$ cat src/rtl/serial_adder.sv
// Bit-serial adder/subtractor: one full-adder cell, one bit per clock, LSB first.
// Results are registered and only update on the completion edge.
module serial_adder #(
  parameter int WIDTH = 8
) (
  input  logic             clk_in,
  input  logic             rst_n_in,
  input  logic             start_in,
  input  logic             sub_in,
  input  logic             cin_in,
  input  logic [WIDTH-1:0] a_in,
  input  logic [WIDTH-1:0] b_in,
  output logic [WIDTH-1:0] sum_out,
  output logic             cout_out,
  output logic             ovf_out,
  output logic             busy_out,
  output logic             done_out
);

  localparam int CW = (WIDTH > 1) ? $clog2(WIDTH) : 1;
  localparam logic [CW-1:0] LAST = CW'(WIDTH - 1);

  typedef enum logic {
    IDLE,
    BUSY
  } state_t;

  state_t state, state_next;

  logic [WIDTH-1:0] a_sh;
  logic [WIDTH-1:0] b_sh;
  logic [WIDTH-1:0] res_sh;
  logic             carry;
  logic [CW-1:0]    cnt;
  logic             fa_s;
  logic             fa_c;
  logic             last_bit;

  assign fa_s     = a_sh[0] ^ b_sh[0] ^ carry;
  assign fa_c     = (a_sh[0] & b_sh[0]) | (carry & (a_sh[0] ^ b_sh[0]));
  assign last_bit = (cnt == LAST);

  always_ff @(posedge clk_in or negedge rst_n_in) begin
    if (!rst_n_in) state <= IDLE;
    else           state <= state_next;
  end

  always_comb begin
    state_next = state;
    case (state)
      IDLE:    if (start_in) state_next = BUSY;
      BUSY:    if (last_bit) state_next = IDLE;
      default: state_next = IDLE;
    endcase
  end

  // Subtraction is a + ~b + 1, so the B operand is inverted once at capture.
  always_ff @(posedge clk_in or negedge rst_n_in) begin
    if (!rst_n_in) begin
      a_sh     <= '0;
      b_sh     <= '0;
      res_sh   <= '0;
      carry    <= 1'b0;
      cnt      <= '0;
      sum_out  <= '0;
      cout_out <= 1'b0;
      ovf_out  <= 1'b0;
      busy_out <= 1'b0;
      done_out <= 1'b0;
    end else begin
      done_out <= 1'b0;
      case (state)
        IDLE: begin
          if (start_in) begin
            a_sh     <= a_in;
            b_sh     <= sub_in ? ~b_in : b_in;
            carry    <= sub_in ? 1'b1 : cin_in;
            res_sh   <= '0;
            cnt      <= '0;
            busy_out <= 1'b1;
          end
        end
        BUSY: begin
          a_sh   <= a_sh >> 1;
          b_sh   <= b_sh >> 1;
          res_sh <= {fa_s, res_sh[WIDTH-1:1]};
          carry  <= fa_c;
          cnt    <= cnt + 1'b1;
          // carry still holds the carry into the MSB on the last step
          if (last_bit) begin
            sum_out  <= {fa_s, res_sh[WIDTH-1:1]};
            cout_out <= fa_c;
            ovf_out  <= carry ^ fa_c;
            busy_out <= 1'b0;
            done_out <= 1'b1;
            cnt      <= '0;
          end
        end
        default: ;
      endcase
    end
  end

endmodule

$ cat config.mk
export PLATFORM = asap7
export DESIGN_NAME = serial_adder
export DESIGN_NICKNAME = d
export VERILOG_FILES = /design/src/rtl/serial_adder.sv
export SDC_FILE = /design/constraint.sdc
export NUM_CORES = 1
export LEC_CHECK = 0
export BUFFER_PORTS_ARGS = -buffer_cell BUFx2_ASAP7_75t_R
export CORE_ASPECT_RATIO = 1.1
export CORE_MARGIN = 2
export CORE_UTILIZATION = 55
export CORNER = TC
export CTS_CLUSTER_DIAMETER = 20
export DETAILED_ROUTE_END_ITERATION = 6
export GPL_TIMING_DRIVEN = 0
export PLACE_DENSITY = 0.83
export SYNTH_ARGS = -nofsm -noshare
export SYNTH_HDL_FRONTEND = slang
export SYNTH_SLANG_ARGS = --single-unit
export TNS_END_PERCENT = 1
$ cat constraint.sdc
# times in ps, capacitances in fF
create_clock -name clk_in -period 300 [get_ports clk_in]
set_input_delay 15 -clock clk_in [delete_from_list [all_inputs] [get_ports clk_in]]
set_output_delay 15 -clock clk_in [all_outputs]
set_load 0.5 [all_outputs]
Word-level counts from Yosys, hierarchy flattened
Cells that the tools add are included.
{"block": "totals", "output_inout_bits": 12, "reg_bits": 41}
{"block": "classes", "bitwise": 8, "muxes": 21, "n_addsub": 1, "n_reduce_logical": 2, "eq_ne": 3}
{"cell": "$pmux W8 S2", "n": 3}
{"cell": "$mux W8", "n": 4}
{"cell": "$mux W1", "n": 8}
{"cell": "$not A8 Y8", "n": 1}
{"cell": "$mux W3", "n": 2}
{"cell": "$pmux W1 S2", "n": 3}
{"cell": "$pmux W3 S2", "n": 1}
{"cell": "$reduce_and A2 Y1", "n": 2}
{"cell": "$add A3 B1 Y3 const B", "n": 1}
{"cell": "$eq A3 B3 Y1 const B", "n": 1}
{"cell": "$xor A1 B1 Y1", "n": 3}
{"cell": "$and A1 B1 Y1", "n": 2}
{"cell": "$ne A2 B1 Y1 const B", "n": 1}
{"cell": "$ne A2 B2 Y1 const B", "n": 1}
{"cell": "$not A1 Y1", "n": 1}
{"cell": "$or A1 B1 Y1", "n": 1}

Depth between registers and ports, before layout
Gate-level depths: netlist (run 1).
{"block": "depth", "depth_word": 4, "ltp_mapped": 5, "depth_no_buf": 5}

Worst setup path after synthesis (run 1)
Ideal clock, no wire load.
{"block": "synth_path", "path_type": "flip-flop to flip-flop", "startpoint": "reg carry", "endpoint": "reg ovf_out", "path_stages_with_launch": 6, "setup_slack_ps": 101.2, "n_path_buf": 0, "arrival_time_ps": 180.0, "required_time_ps": 281.2, "path_cell_list": "DFFASRHQNx1 INVx1 FAx1 XOR2x2 OR2x2 OA21x2"}
{"block": "synth_between", "elab_chain_cells": 3}
{"element": "start, declared", "line_no": "33", "text": "logic carry;"}
{"element": "start signal, assigned", "line_no": "77", "text": "carry <= sub_in ? 1'b1 : cin_in;"}
{"element": "$and A1 B1 Y1", "line_no": "40", "text": "assign fa_c = (a_sh[0] & b_sh[0]) | (carry & (a_sh[0] ^ b_sh[0]));"}
{"element": "$or A1 B1 Y1", "line_no": "40"}
{"element": "$xor A1 B1 Y1 (*)", "line_no": "93", "text": "ovf_out <= carry ^ fa_c;"}
{"element": "end signal, assigned", "line_no": "93"}
{"element": "end, declared", "line_no": "15", "text": "output logic ovf_out,"}
Mark *: on every way between the ends. The rest lies on a longest branch, timed or not.
A chain may end at the register's enable or synchronous reset.

Final worst setup path (run 1)
{"block": "layout_path", "startpoint": "reg cnt[1]", "endpoint": "reg sum_out[1]"}
{"block": "layout_between", "elab_chain_cells": 2}
{"element": "start, declared", "line_no": "34", "text": "logic [CW-1:0] cnt;"}
{"element": "start signal, assigned", "line_no": "88", "text": "cnt <= cnt + 1'b1;"}
{"element": "$eq A3 B3 Y1", "line_no": "41", "text": "assign last_bit = (cnt == LAST);"}
{"element": "$reduce_and A2 Y1 (no source line)"}
{"element": "end signal, assigned", "line_no": "91", "text": "sum_out <= {fa_s, res_sh[WIDTH-1:1]};"}
{"element": "end, declared", "line_no": "13", "text": "output logic [WIDTH-1:0] sum_out,"}
No other way between the ends.

==> qor.yml, run 1 <==
outcome:
  status: "complete, but fails checks"
  violations: "hold timing"
synthesis:
  syn_area_per_cell_um2: 0.1561
  ys_types: 25
  yosysWarningCount: 1
  syn_area_um2: 29.19
  synth_cells: 187
  yosysSeqAreaShare_pct: 51.95
  ys_ff_latch: 40
routing:
  num_vias: 1925
  drtPass1Iterations: 3
  route.final.wire_length_um: 517
  ant_nets: 0
  wl_per_cell_um: 1.543
  viasPerCell: 5.746
  drc: 0
  drtIter0Drc: 66
power_and_ir_drop:
  peakVddDrop_uv: 3352
  leakage_nw: 23.26
  p_per_area_nw_per_um2: 18630
global_routing:
  grt_pass1_wl_um: 859
  grt_overflow: 0
  grtUsageTotal_pct: 5.102
  grt_pass1_vias: 1832
  grt_max_degree: 41
floorplanning:
  rows: 27
  initial_core_util_pct: 58.38
  die-area_um2: 127.4
  chipHeight_um: 11.64
  io_pins: 33
  die_x_um: 10.95
  core_area_um2: 49.99
sta:
  fin_crit_sh_pct: 71.60
  skew_ps: 5.619
  worst_pin_slew_ps: 173.3
  max_freq_ghz: 4.656
  hold_violations: 1
  setup_tns_ps: 0
  slew_viol_final: 0
  grt_setup_unrepaired: "false"
  setup_viol: 0
  min_period_ps: 214.8
  whs_ps: -0.9923
  max-slew-margin-rel_pct: 45.85
setup_path:
  critPathSlowestCell: "DFFASRHQNx1"
  path_max_fanout: 10
  crit_type: "flop to flop"
  slowest_delay_ps: 78
  crit_chain: "OR4x1, BUFx3, AND2x2, AOI21x1"
  end_kind: "flop"
  arrival_ps: 251
  critPathBufInv: 1
  crit_path_start_kind: "flop"
  critical_path.top_delay_family: "flip-flops"
  required_ps: 336
clocking:
  ctsResizeCount: 0
  cts_setup_buffers: 0
  cts.sinks: 40
  ctsLongestPathBuffers: 2
  hold_buffers: 13
  cts_max_level: 2
  cts_tree: "done"
  numCtsBuffers: 5
  clk_latency_ps: 55
  cts-root-buf: "BUFx2"
  cts.clk_slew.worst_paths_ps: 38
cells_and_area:
  nNetsFinal: 302
  finalCoreUtilization_pct: 73.70
  drive_gt1_share_pct: 39.86
  num_antenna_cells: 0
  synthToLayoutAreaGrowth_pct: 26.22
place:
  io_buffers: 30
  gp_congestion: 0.5382
  dp_hpwl_um: 373.6
run:
  cap_violations: 0
worst_hold_path:
  hp-class: "primary input to asynchronous set/reset pin"
[cell type report]
cell class	count	area [um2]
sequential	40	15.16
fill	267	13.15
multi-input combinational	105	11.66
timing repair buffer	47	3.426
tie	40	1.750
tap	54	1.575
inverter	29	1.298
buffer	12	1.021
clock buffer	8	0.9477
[synth_stat cells, drive strengths merged]
library cell | count | area (um2)
OA21 | 12 | 1.225
OR4 | 1 | 0.1021
AND2 | 10 | 0.8748
OAI21 | 7 | 0.8165
AO32 | 1 | 0.1166
XOR2 | 2 | 0.3208
AOI21 | 14 | 1.633
AO22 | 9 | 1.181
AO21 | 3 | 0.2624
DFFASRHQN | 40 | 15.16
NOR2 | 2 | 0.1750
NAND2 | 15 | 1.312
INV | 29 | 1.298
BUF | 12 | 1.021
FA | 1 | 0.2041
OA31 | 1 | 0.2187
OR3 | 9 | 0.7873
AO31 | 1 | 0.2333
OA211 | 7 | 0.8165
XNOR2 | 7 | 1.123
TIEHI | 1 | 0.04374
OR2 | 3 | 0.2624
[layout by cell type, fill, tap and decap left out, drive strengths merged]
cell type / netlist / final
NOR2: 2 / 2
NAND2: 15 / 15
INV: 29 / 29
TIEHI: 1 / 40
AO22: 9 / 9
OAI21: 7 / 7
OR2: 3 / 3
AO32: 1 / 1
OR3: 9 / 9
OA211: 7 / 7
XOR2: 2 / 2
FA: 1 / 1
AOI21: 14 / 14
OA31: 1 / 1
OR4: 1 / 1
OA21: 12 / 12
BUF: 12 / 67
AO31: 1 / 1
AND2: 10 / 10
DFFASRHQN: 40 / 40
AO21: 3 / 3
XNOR2: 7 / 7
[per-layer routing]
layer	wire length (um)	up-vias	GRT usage, %
M1	-	748	-
M4	53	18	2.542
M2	190	1054	10.63
M7	0	-	0
M6	0	0	0
M3	257	105	9.998
M5	16	0	1.770
[power breakdown]
| part | total, mW | switching (mW) | internal, mW | leakage (nW) |
|---|---|---|---|---|
| clock | 0.107 | 0.0511 | 0.0558 | 1.19 |
| combinational | 0.278 | 0.131 | 0.147 | 15.2 |
| sequential | 0.302 | 0.0466 | 0.255 | 6.88 |
| total | 0.687 | 0.229 | 0.458 | 23.3 |
[registers in the layout (all words and copies together), names as in the netlist]
register	cells
a_sh	8
b_sh	8
sum_out	8
res_sh	7
cnt	3
busy_out	1
carry	1
cout_out	1
done_out	1
ovf_out	1
state	1
[worst register-to-register path, delay by kind of cell (launching register included)]
kind	cells	stage delay (ps)
AOI/OAI and AO/OA	1	12
buffers and inverters	1	31
DFF	1	78
and+or+nand+nor	2	76
[cell families (layout without fill, tap and decap cells)]
| kind of cell | after synthesis | count (layout) | synth area share [%] |
|---|---|---|---|
| DFF | 40 | 40 | 51.95 |
| xor gates and xnor gates | 9 | 9 | 4.945 |
| and+or+nand+nor | 40 | 40 | 12.04 |
| other | 1 | 40 | 0.1499 |
| AOI/OAI and AO/OA | 55 | 55 | 22.28 |
| buffers and inverters | 41 | 96 | 7.942 |
| adders and majority gates | 1 | 1 | 0.6993 |
[worst paths after layout]
| path | from | end | slack (ps) | cells after the start |
|---|---|---|---|---|
| min in group clk_in | b_in[3] | b_sh[3]$_DFFE_PN0P_ | 3 | 4 |
| worst min-delay path | rst_n_in | cout_out$_DFFE_PN0P_ | -1 | 2 |
| worst max-delay path | cnt[1]$_DFFE_PN0P_ | sum_out[1]$_DFFE_PN0P_ | 85 | 4 |
| worst min register to register | a_sh[2]$_DFFE_PN0P_ | a_sh[1]$_DFFE_PN0P_ | 53 | 1 |
| worst max register to register | cnt[1]$_DFFE_PN0P_ | sum_out[1]$_DFFE_PN0P_ | 85 | 4 |
| max in group asynchronous | rst_n_in | res_sh[1]$_DFFE_PN0P_ | 260 | 2 |
[through the flow]
step | total power, mW | setup slack, ps | cells | hold slack (ps) | cell area [um2]
floorplan | 0.5235 | 101.2 | 226 | -6.163 | 30.90
global placement | 0.5778 | 86.54 | 310 | 50.33 | 34.66
detailed placement | 0.5832 | 87.00 | 310 | 50.89 | 34.66
CTS | 0.6886 | 85.25 | 331 | 0.6256 | 36.55
global route | 0.7152 | 75.88 | 335 | 0.3857 | 36.84
finish | 0.6865 | 85.21 | 335 | -0.9923 | 36.84
(Power assumes the default switching activity.)
==> inputs of run 2 (changes only) <==
--- a/config.mk
+++ b/config.mk
@@ -5,6 +5,7 @@
 export SDC_FILE = /design/constraint.sdc
 export NUM_CORES = 1
 export LEC_CHECK = 0
+export ABC_AREA = 1
 export BUFFER_PORTS_ARGS = -buffer_cell BUFx2_ASAP7_75t_R
 export CORE_ASPECT_RATIO = 1.1
 export CORE_MARGIN = 2
@@ -13,7 +14,7 @@
 export CTS_CLUSTER_DIAMETER = 20
 export DETAILED_ROUTE_END_ITERATION = 6
 export GPL_TIMING_DRIVEN = 0
-export PLACE_DENSITY = 0.83
+export PLACE_DENSITY = 0.82
 export SYNTH_ARGS = -nofsm -noshare
 export SYNTH_HDL_FRONTEND = slang
 export SYNTH_SLANG_ARGS = --single-unit
==> constraint.sdc (replaced) <==
# times in ps, capacitances in fF
create_clock -name clk_in -period 220 [get_ports clk_in]
set_input_delay 11 -clock clk_in [delete_from_list [all_inputs] [get_ports clk_in]]
set_output_delay 11 -clock clk_in [all_outputs]
set_load 0.5 [all_outputs]
==> qor.yml, run 2 <==
sta:
  worst_pin_slew_ps: 171.9  # -1.368 ps
  fin_crit_sh_pct: 97.25  # +26 points
  max_freq_ghz: 4.674  # +0.39%
  setup_viol: 0  # unchanged
  slew_viol_final: 0  # unchanged
  setup_tns_ps: 0  # unchanged
  whs_ps: 0.9996  # +1.992 ps
  skew_ps: 3.941  # -1.678 ps
  hold_violations: 0  # -1
  min_period_ps: 213.9  # -0.8399 ps
  max-slew-margin-rel_pct: 46.28  # +0.43 points
  grt_setup_unrepaired: "false"
routing:
  wl_m3_um: 293  # +14%
  drtIter0Drc: 18  # -73%
  viasPerCell: 5.467  # -4.9%
  dr_wl_m4_um: 58  # +9.4%
  num_vias: 2012  # +4.5%
  route.final.wire_length_um: 534  # +3.3%
  wl_m2_um: 170  # -11%
  ant_nets: 0  # unchanged
  drtPass1Iterations: 2  # -1
  top_layer_used: "M5"
  wl_per_cell_um: 1.451  # -6.0%
  drc: 0  # unchanged
power_and_ir_drop:
  p_per_area_nw_per_um2: 22780  # +22%
  leakage_nw: 27.06  # +16%
  peakVddDrop_uv: 5040  # +50%
cells_and_area:
  drive_gt1_share_pct: 37.42  # -2.4 points
  nNetsFinal: 334  # +11%
  final_cell_mix: "BUFx2, DFFASRHQNx1, TIEHIx1"
  final_common_cell: "BUFx2"
  num_antenna_cells: 0  # unchanged
  synthToLayoutAreaGrowth_pct: 26.22  # about the same
  biggestRegsByFlops: "a_sh (8), b_sh (8), sum_out (8)"
synthesis:
  syn_area_per_cell_um2: 0.1607  # +3.0%
  async_flop_share_pct: 100.0  # unchanged
  yosysTopAreaCell: "DFFASRHQNx1"
  synth.most_common_cell: "DFFASRHQNx1"
  synth.top_cell.area_share_pct: 46.70  # -5.2 points
  synth_area_leaders: "DFFASRHQNx1, NAND2x1, NAND3x1"
  ys_types: 25  # unchanged
  syn_area_um2: 32.47  # +11%
  synth_cells: 202  # +8.0%
  ys.flop_type: "DFFASRHQNx1"
  yosysSeqAreaShare_pct: 46.70  # -5.2 points
  yosysWarningCount: 1  # unchanged
  synth_common_cells: "DFFASRHQNx1, INVx1, NAND2x1"
  ys_ff_latch: 40  # unchanged
floorplanning:
  die-area_um2: 136.6  # +7.2%
  initial_core_util_pct: 57.31  # -1.1 points
  chipHeight_um: 12.06  # +3.6%
  die_x_um: 11.33  # +3.5%
  io_pins: 33  # unchanged
  core_area_um2: 56.66  # +13%
  rows: 29  # +7.4%
setup_path:
  crit_chain: "BUFx12, NOR2x2, NAND2x2, BUFx12f, OAI21x1, NAND2x2"
  slowest_delay_ps: 68  # -9 ps
  required_ps: 254  # -82 ps
  arrival_ps: 248  # -2 ps
  crit_path_start_kind: "flop"
  crit_type: "flop to flop"
  critPathSlowestCell: "DFFASRHQNx1"
  end_kind: "flop"
  critPathBufInv: 2  # +1
  path_max_fanout: 10  # unchanged
  path_common_cell: "NAND2x2"
  critical_path.top_delay_family: "flip-flops"
global_routing:
  grt_overflow: 0  # unchanged
  grt_pass1_wl_um: 922  # +7.3%
  grt_max_degree: 41  # unchanged
  grtUsageTotal_pct: 5.094  # -0.0080 points
  grt_pass1_vias: 1991  # +8.7%
worst_hold_path:
  hp-class: "primary input to asynchronous set/reset pin"
clocking:
  clk_latency_ps: 51  # -4 ps
  cts-root-buf: "BUFx2"
  cts_max_level: 2  # unchanged
  cts.clk_slew.worst_paths_ps: 32  # -6 ps
  cts_tree: "done"
  cts.sinks: 40  # unchanged
  ctsLongestPathBuffers: 2  # unchanged
  numCtsBuffers: 5  # unchanged
place:
  io_buffers: 31  # +3.3%
  dp_hpwl_um: 395.1  # +5.8%
  gp_congestion: 0.5458  # +1.4%
run:
  cap_violations: 0  # unchanged
outcome:
  status: "complete, no violations"
-- run 2: metrics by stage --
step	setup WS (ps)	util (%)	cells	power, mW	area, um2
2_1_floorplan	14.18	-	241	0.7595	34.18
3_3_place_gp	5.563	67.29	330	0.8272	38.13
3_5_place_dp	2.150	67.29	330	0.8375	38.13
4_1_cts	5.578	72.21	367	0.9389	40.91
5_1_grt	0.2452	72.34	368	0.9760	40.98
6_report	6.055	72.34	368	0.9338	40.98
-- run 2: path summary, 6_finish.rpt --
check | start | cells past startpoint | slack (ps) | endpoint
min in group clk_in | a_in[7] | 4 | 6 | a_sh[7]$_DFFE_PN0P_
max in group asynchronous | rst_n_in | 2 | 182 | res_sh[7]$_DFFE_PN0P_
min reg2reg | a_sh[6]$_DFFE_PN0P_ | 1 | 55 | a_sh[6]$_DFFE_PN0P_
min | rst_n_in | 2 | 1 | b_sh[3]$_DFFE_PN0P_
max reg2reg | state$_DFF_PN0_ | 6 | 6 | cout_out$_DFFE_PN0P_
max | state$_DFF_PN0_ | 6 | 6 | cout_out$_DFFE_PN0P_
-- run 2: cell type report --
| class | instances | area, um2 |
|---|---|---|
| flip-flops and latches | 40 | 15.16 |
| well taps | 58 | 1.691 |
| multi-input cells | 112 | 14.08 |
| repair buffers | 64 | 4.768 |
| clock buffers | 5 | 0.3645 |
| fillers | 292 | 15.67 |
| plain buffers | 10 | 1.371 |
| tie cells | 40 | 1.750 |
| inverters | 39 | 1.793 |
-- run 2: kinds of logic (layout without fill, tap and decap cells) --
| logic type | count (synthesis) | in the layout | synth area share, % |
|---|---|---|---|
| AO/OA/AOI/OAI | 40 | 40 | 15.72 |
| flip-flops | 40 | 40 | 46.70 |
| adder cells (fa/ha/maj) | 1 | 1 | 0.6286 |
| XOR/XNOR | 9 | 9 | 4.445 |
| other | 1 | 40 | 0.1347 |
| AND/OR/NAND/NOR | 62 | 62 | 22.59 |
| buffers and inverters | 49 | 118 | 9.789 |
-- run 2: where the power goes --
part | switching [mW] | internal [mW] | total (mW)
registers | 0.0374 | 0.304 | 0.342
clock network | 0.0610 | 0.0235 | 0.0845
logic | 0.290 | 0.217 | 0.507
-- run 2: routing by layer --
metal	global-route usage, %	vias to the layer above
M1	-	801
M2	9.703	1096
M3	11.21	93
M4	2.551	22
M5	1.151	0
M6	0	0
M7	0	-
-- run 2: what timing repair did --
item | in CTS | in global routing
gates resized for setup | 0 | 2
setup buffers | 2 | 1
pin swaps | 1 | 0
endpoints found under the hold margin | 58 | 0
endpoints found under the setup margin | 6 | 19
hold buffers | 30 | 0
==> inputs of run 3 (changes only) <==
==> constraint.sdc (replaced) <==
# times in ps, capacitances in fF
create_clock -name clk_in -period 250 [get_ports clk_in]
set_input_delay 12.5 -clock clk_in [delete_from_list [all_inputs] [get_ports clk_in]]
set_output_delay 12.5 -clock clk_in [all_outputs]
set_load 0.5 [all_outputs]
==> qor.yml, run 3 (synthesis results as in run 2) <==
power_and_ir_drop:
  seqPwrFrac_pct: 37.3  # +0.7 points
  power.share.clock_pct: 9.1  # about the same
  p_per_area_nw_per_um2: 19900  # -13%
  p_int_uw: 470.3  # -14%
  pwr-share-comb_pct: 53.6  # -0.7 points
  peakVddDrop_uv: 4437  # -12%
  swShare_pct: 41.91  # +0.29 points
  p_sw_uw: 339.4  # -13%
  leakage_nw: 26.59  # -1.7%
cells_and_area:
  biggestRegsByFlops: "a_sh (8), b_sh (8), sum_out (8)"
  nNetsFinal: 331  # -0.90%
  synthToLayoutAreaGrowth_pct: 25.28
  final_cells: 365  # -0.82%
  final_common_cell: "BUFx2"
  final_cell_mix: "BUFx2, DFFASRHQNx1, TIEHIx1"
  drive_gt1_share_pct: 36.81  # -0.61 points
  num_antenna_cells: 0  # unchanged
routing:
  drtPass1Iterations: 3  # +1
  viasPerCell: 5.501  # +0.62%
  num_vias: 2008  # -0.20%
  drc: 0  # unchanged
  route.final.wire_length_um: 529  # -0.94%
  ant_nets: 0  # unchanged
  wl_per_cell_um: 1.449  # -0.12%
  drtIter0Drc: 29  # +11
global_routing:
  grt_pass1_wl_um: 918  # -0.43%
  grt_pass1_vias: 1991  # unchanged
  grt_max_degree: 41  # unchanged
  grt_overflow: 0  # unchanged
  grtUsageTotal_pct: 5.074  # -0.020 points
setup_path:
  crit_chain: "BUFx12f, NAND2x2, INVx5, BUFx12f, OAI21x1, BUFx2, NAND2x1"
  path_max_fanout: 10  # unchanged
  crit_type: "flop to flop"
  r2r_slack_ps: 22  # +16 ps
  required_ps: 285  # +30 ps
  critical_path.top_delay_family: "buffers and inverters"
  arrival_ps: 263  # +14 ps
  slowest_delay_ps: 77  # +9 ps
  crit_path_start_kind: "flop"
  critPathBufInv: 4  # +2
  end_kind: "flop"
  critPathSlowestCell: "DFFASRHQNx1"
  path_common_cell: "BUFx12f"
floorplanning:
  initial_core_util_pct: 57.31  # unchanged
  core_area_um2: 56.66  # unchanged
  rows: 29  # unchanged
  io_pins: 33  # unchanged
  die-area_um2: 136.6  # unchanged
  die_x_um: 11.33  # unchanged
  chipHeight_um: 12.06  # unchanged
clocking:
  hold_buffers: 29  # -3.3%
  numCtsBuffers: 5  # unchanged
  cts_tree: "done"
  ctsLongestPathBuffers: 2  # unchanged
  ctsResizeCount: 0  # unchanged
  cts-root-buf: "BUFx2"
  clk_latency_ps: 52  # about the same
  cts_max_level: 2  # unchanged
  cts_setup_buffers: 0  # -2
  cts.clk_slew.worst_paths_ps: 32  # about the same
  cts.sinks: 40  # unchanged
sta:
  skew_ps: 4.003  # +0.06242 ps
  max-slew-margin-rel_pct: 44.80  # -1.5 points
  setup_tns_ps: 0  # unchanged
  fin_crit_sh_pct: 91.29  # -6.0 points
  min_period_ps: 228.2  # +14.28 ps
  max_freq_ghz: 4.382  # -6.3%
  hold_violations: 0  # unchanged
  worst_pin_slew_ps: 176.7  # +4.748 ps
  grt_setup_unrepaired: "false"
  slew_viol_final: 0  # unchanged
  setup_viol: 0  # unchanged
worst_hold_path:
  hp-class: "primary input to asynchronous set/reset pin"
outcome:
  status: "complete, no violations"
place:
  dp_cells: 330  # unchanged
  gp_congestion: 0.5458  # unchanged
  dp_hpwl_um: 395.1  # unchanged
  io_buffers: 31  # unchanged
run:
  cap_violations: 0  # unchanged
-- run 3: changes by cell type in the layout (fill, tap and decap cells not counted), sizes merged --
| cell | delta |
|---|---|
| BUF | -3 |
-- run 3: final cells by class --
type                       count  area [um2]
buffer                        10       1.400
clock buffer                   5      0.3645
fill                         287       15.98
inverter                      39       1.779
multi-input combinational    112       14.08
sequential                    40       15.16
tap                           58       1.691
tie                           40       1.750
timing repair buffer          61       4.447
-- run 3: power by group through the flow --
stage,Combinational [mW],Sequential (mW),Clock (mW)
final,0.434,0.302,0.0736
after global routing,0.461,0.306,0.0808
after detailed placement,0.429,0.308,0
after floorplan,0.364,0.304,0
after CTS,0.439,0.302,0.0752
after global placement,0.422,0.306,0
-- run 3: path summary, 6_finish.rpt --
path	startpoint	end	cells past startpoint
max in group asynchronous	rst_n_in	sum_out[2]$_DFFE_PN0P_	2
hold / removal	rst_n_in	b_sh[3]$_DFFE_PN0P_	2
setup reg to reg	state$_DFF_PN0_	carry$_DFFE_PN0P_	7
min in group clk_in	a_in[7]	a_sh[7]$_DFFE_PN0P_	4
hold reg to reg	a_sh[6]$_DFFE_PN0P_	a_sh[6]$_DFFE_PN0P_	1
setup / recovery	state$_DFF_PN0_	carry$_DFFE_PN0P_	7
-- run 3: layer usage --
layer | vias to the layer above | track usage, % | routed length, um
M1 | 795 | - | -
M2 | 1091 | 9.792 | 169
M3 | 99 | 11.05 | 290
M4 | 23 | 2.551 | 58
M5 | 0 | 1.151 | 11
M6 | 0 | 0 | 0
M7 | - | 0 | 0
-- run 3: metrics by stage --
stage | power (mW) | hold slack (ps) | setup slack, ps | area (um2) | utilization, %
2_1_floorplan | 0.6684 | -8.663 | 44.18 | 34.18 | -
3_3_place_gp | 0.7279 | 35.94 | 35.56 | 38.13 | 67.29
3_5_place_dp | 0.7370 | 36.70 | 32.15 | 38.13 | 67.29
4_1_cts | 0.8165 | 0.5645 | 23.28 | 40.61 | 71.67
5_1_grt | 0.8474 | 1.671 | 11.98 | 40.68 | 71.80
6_report | 0.8097 | 0.8870 | 21.78 | 40.68 | 71.80
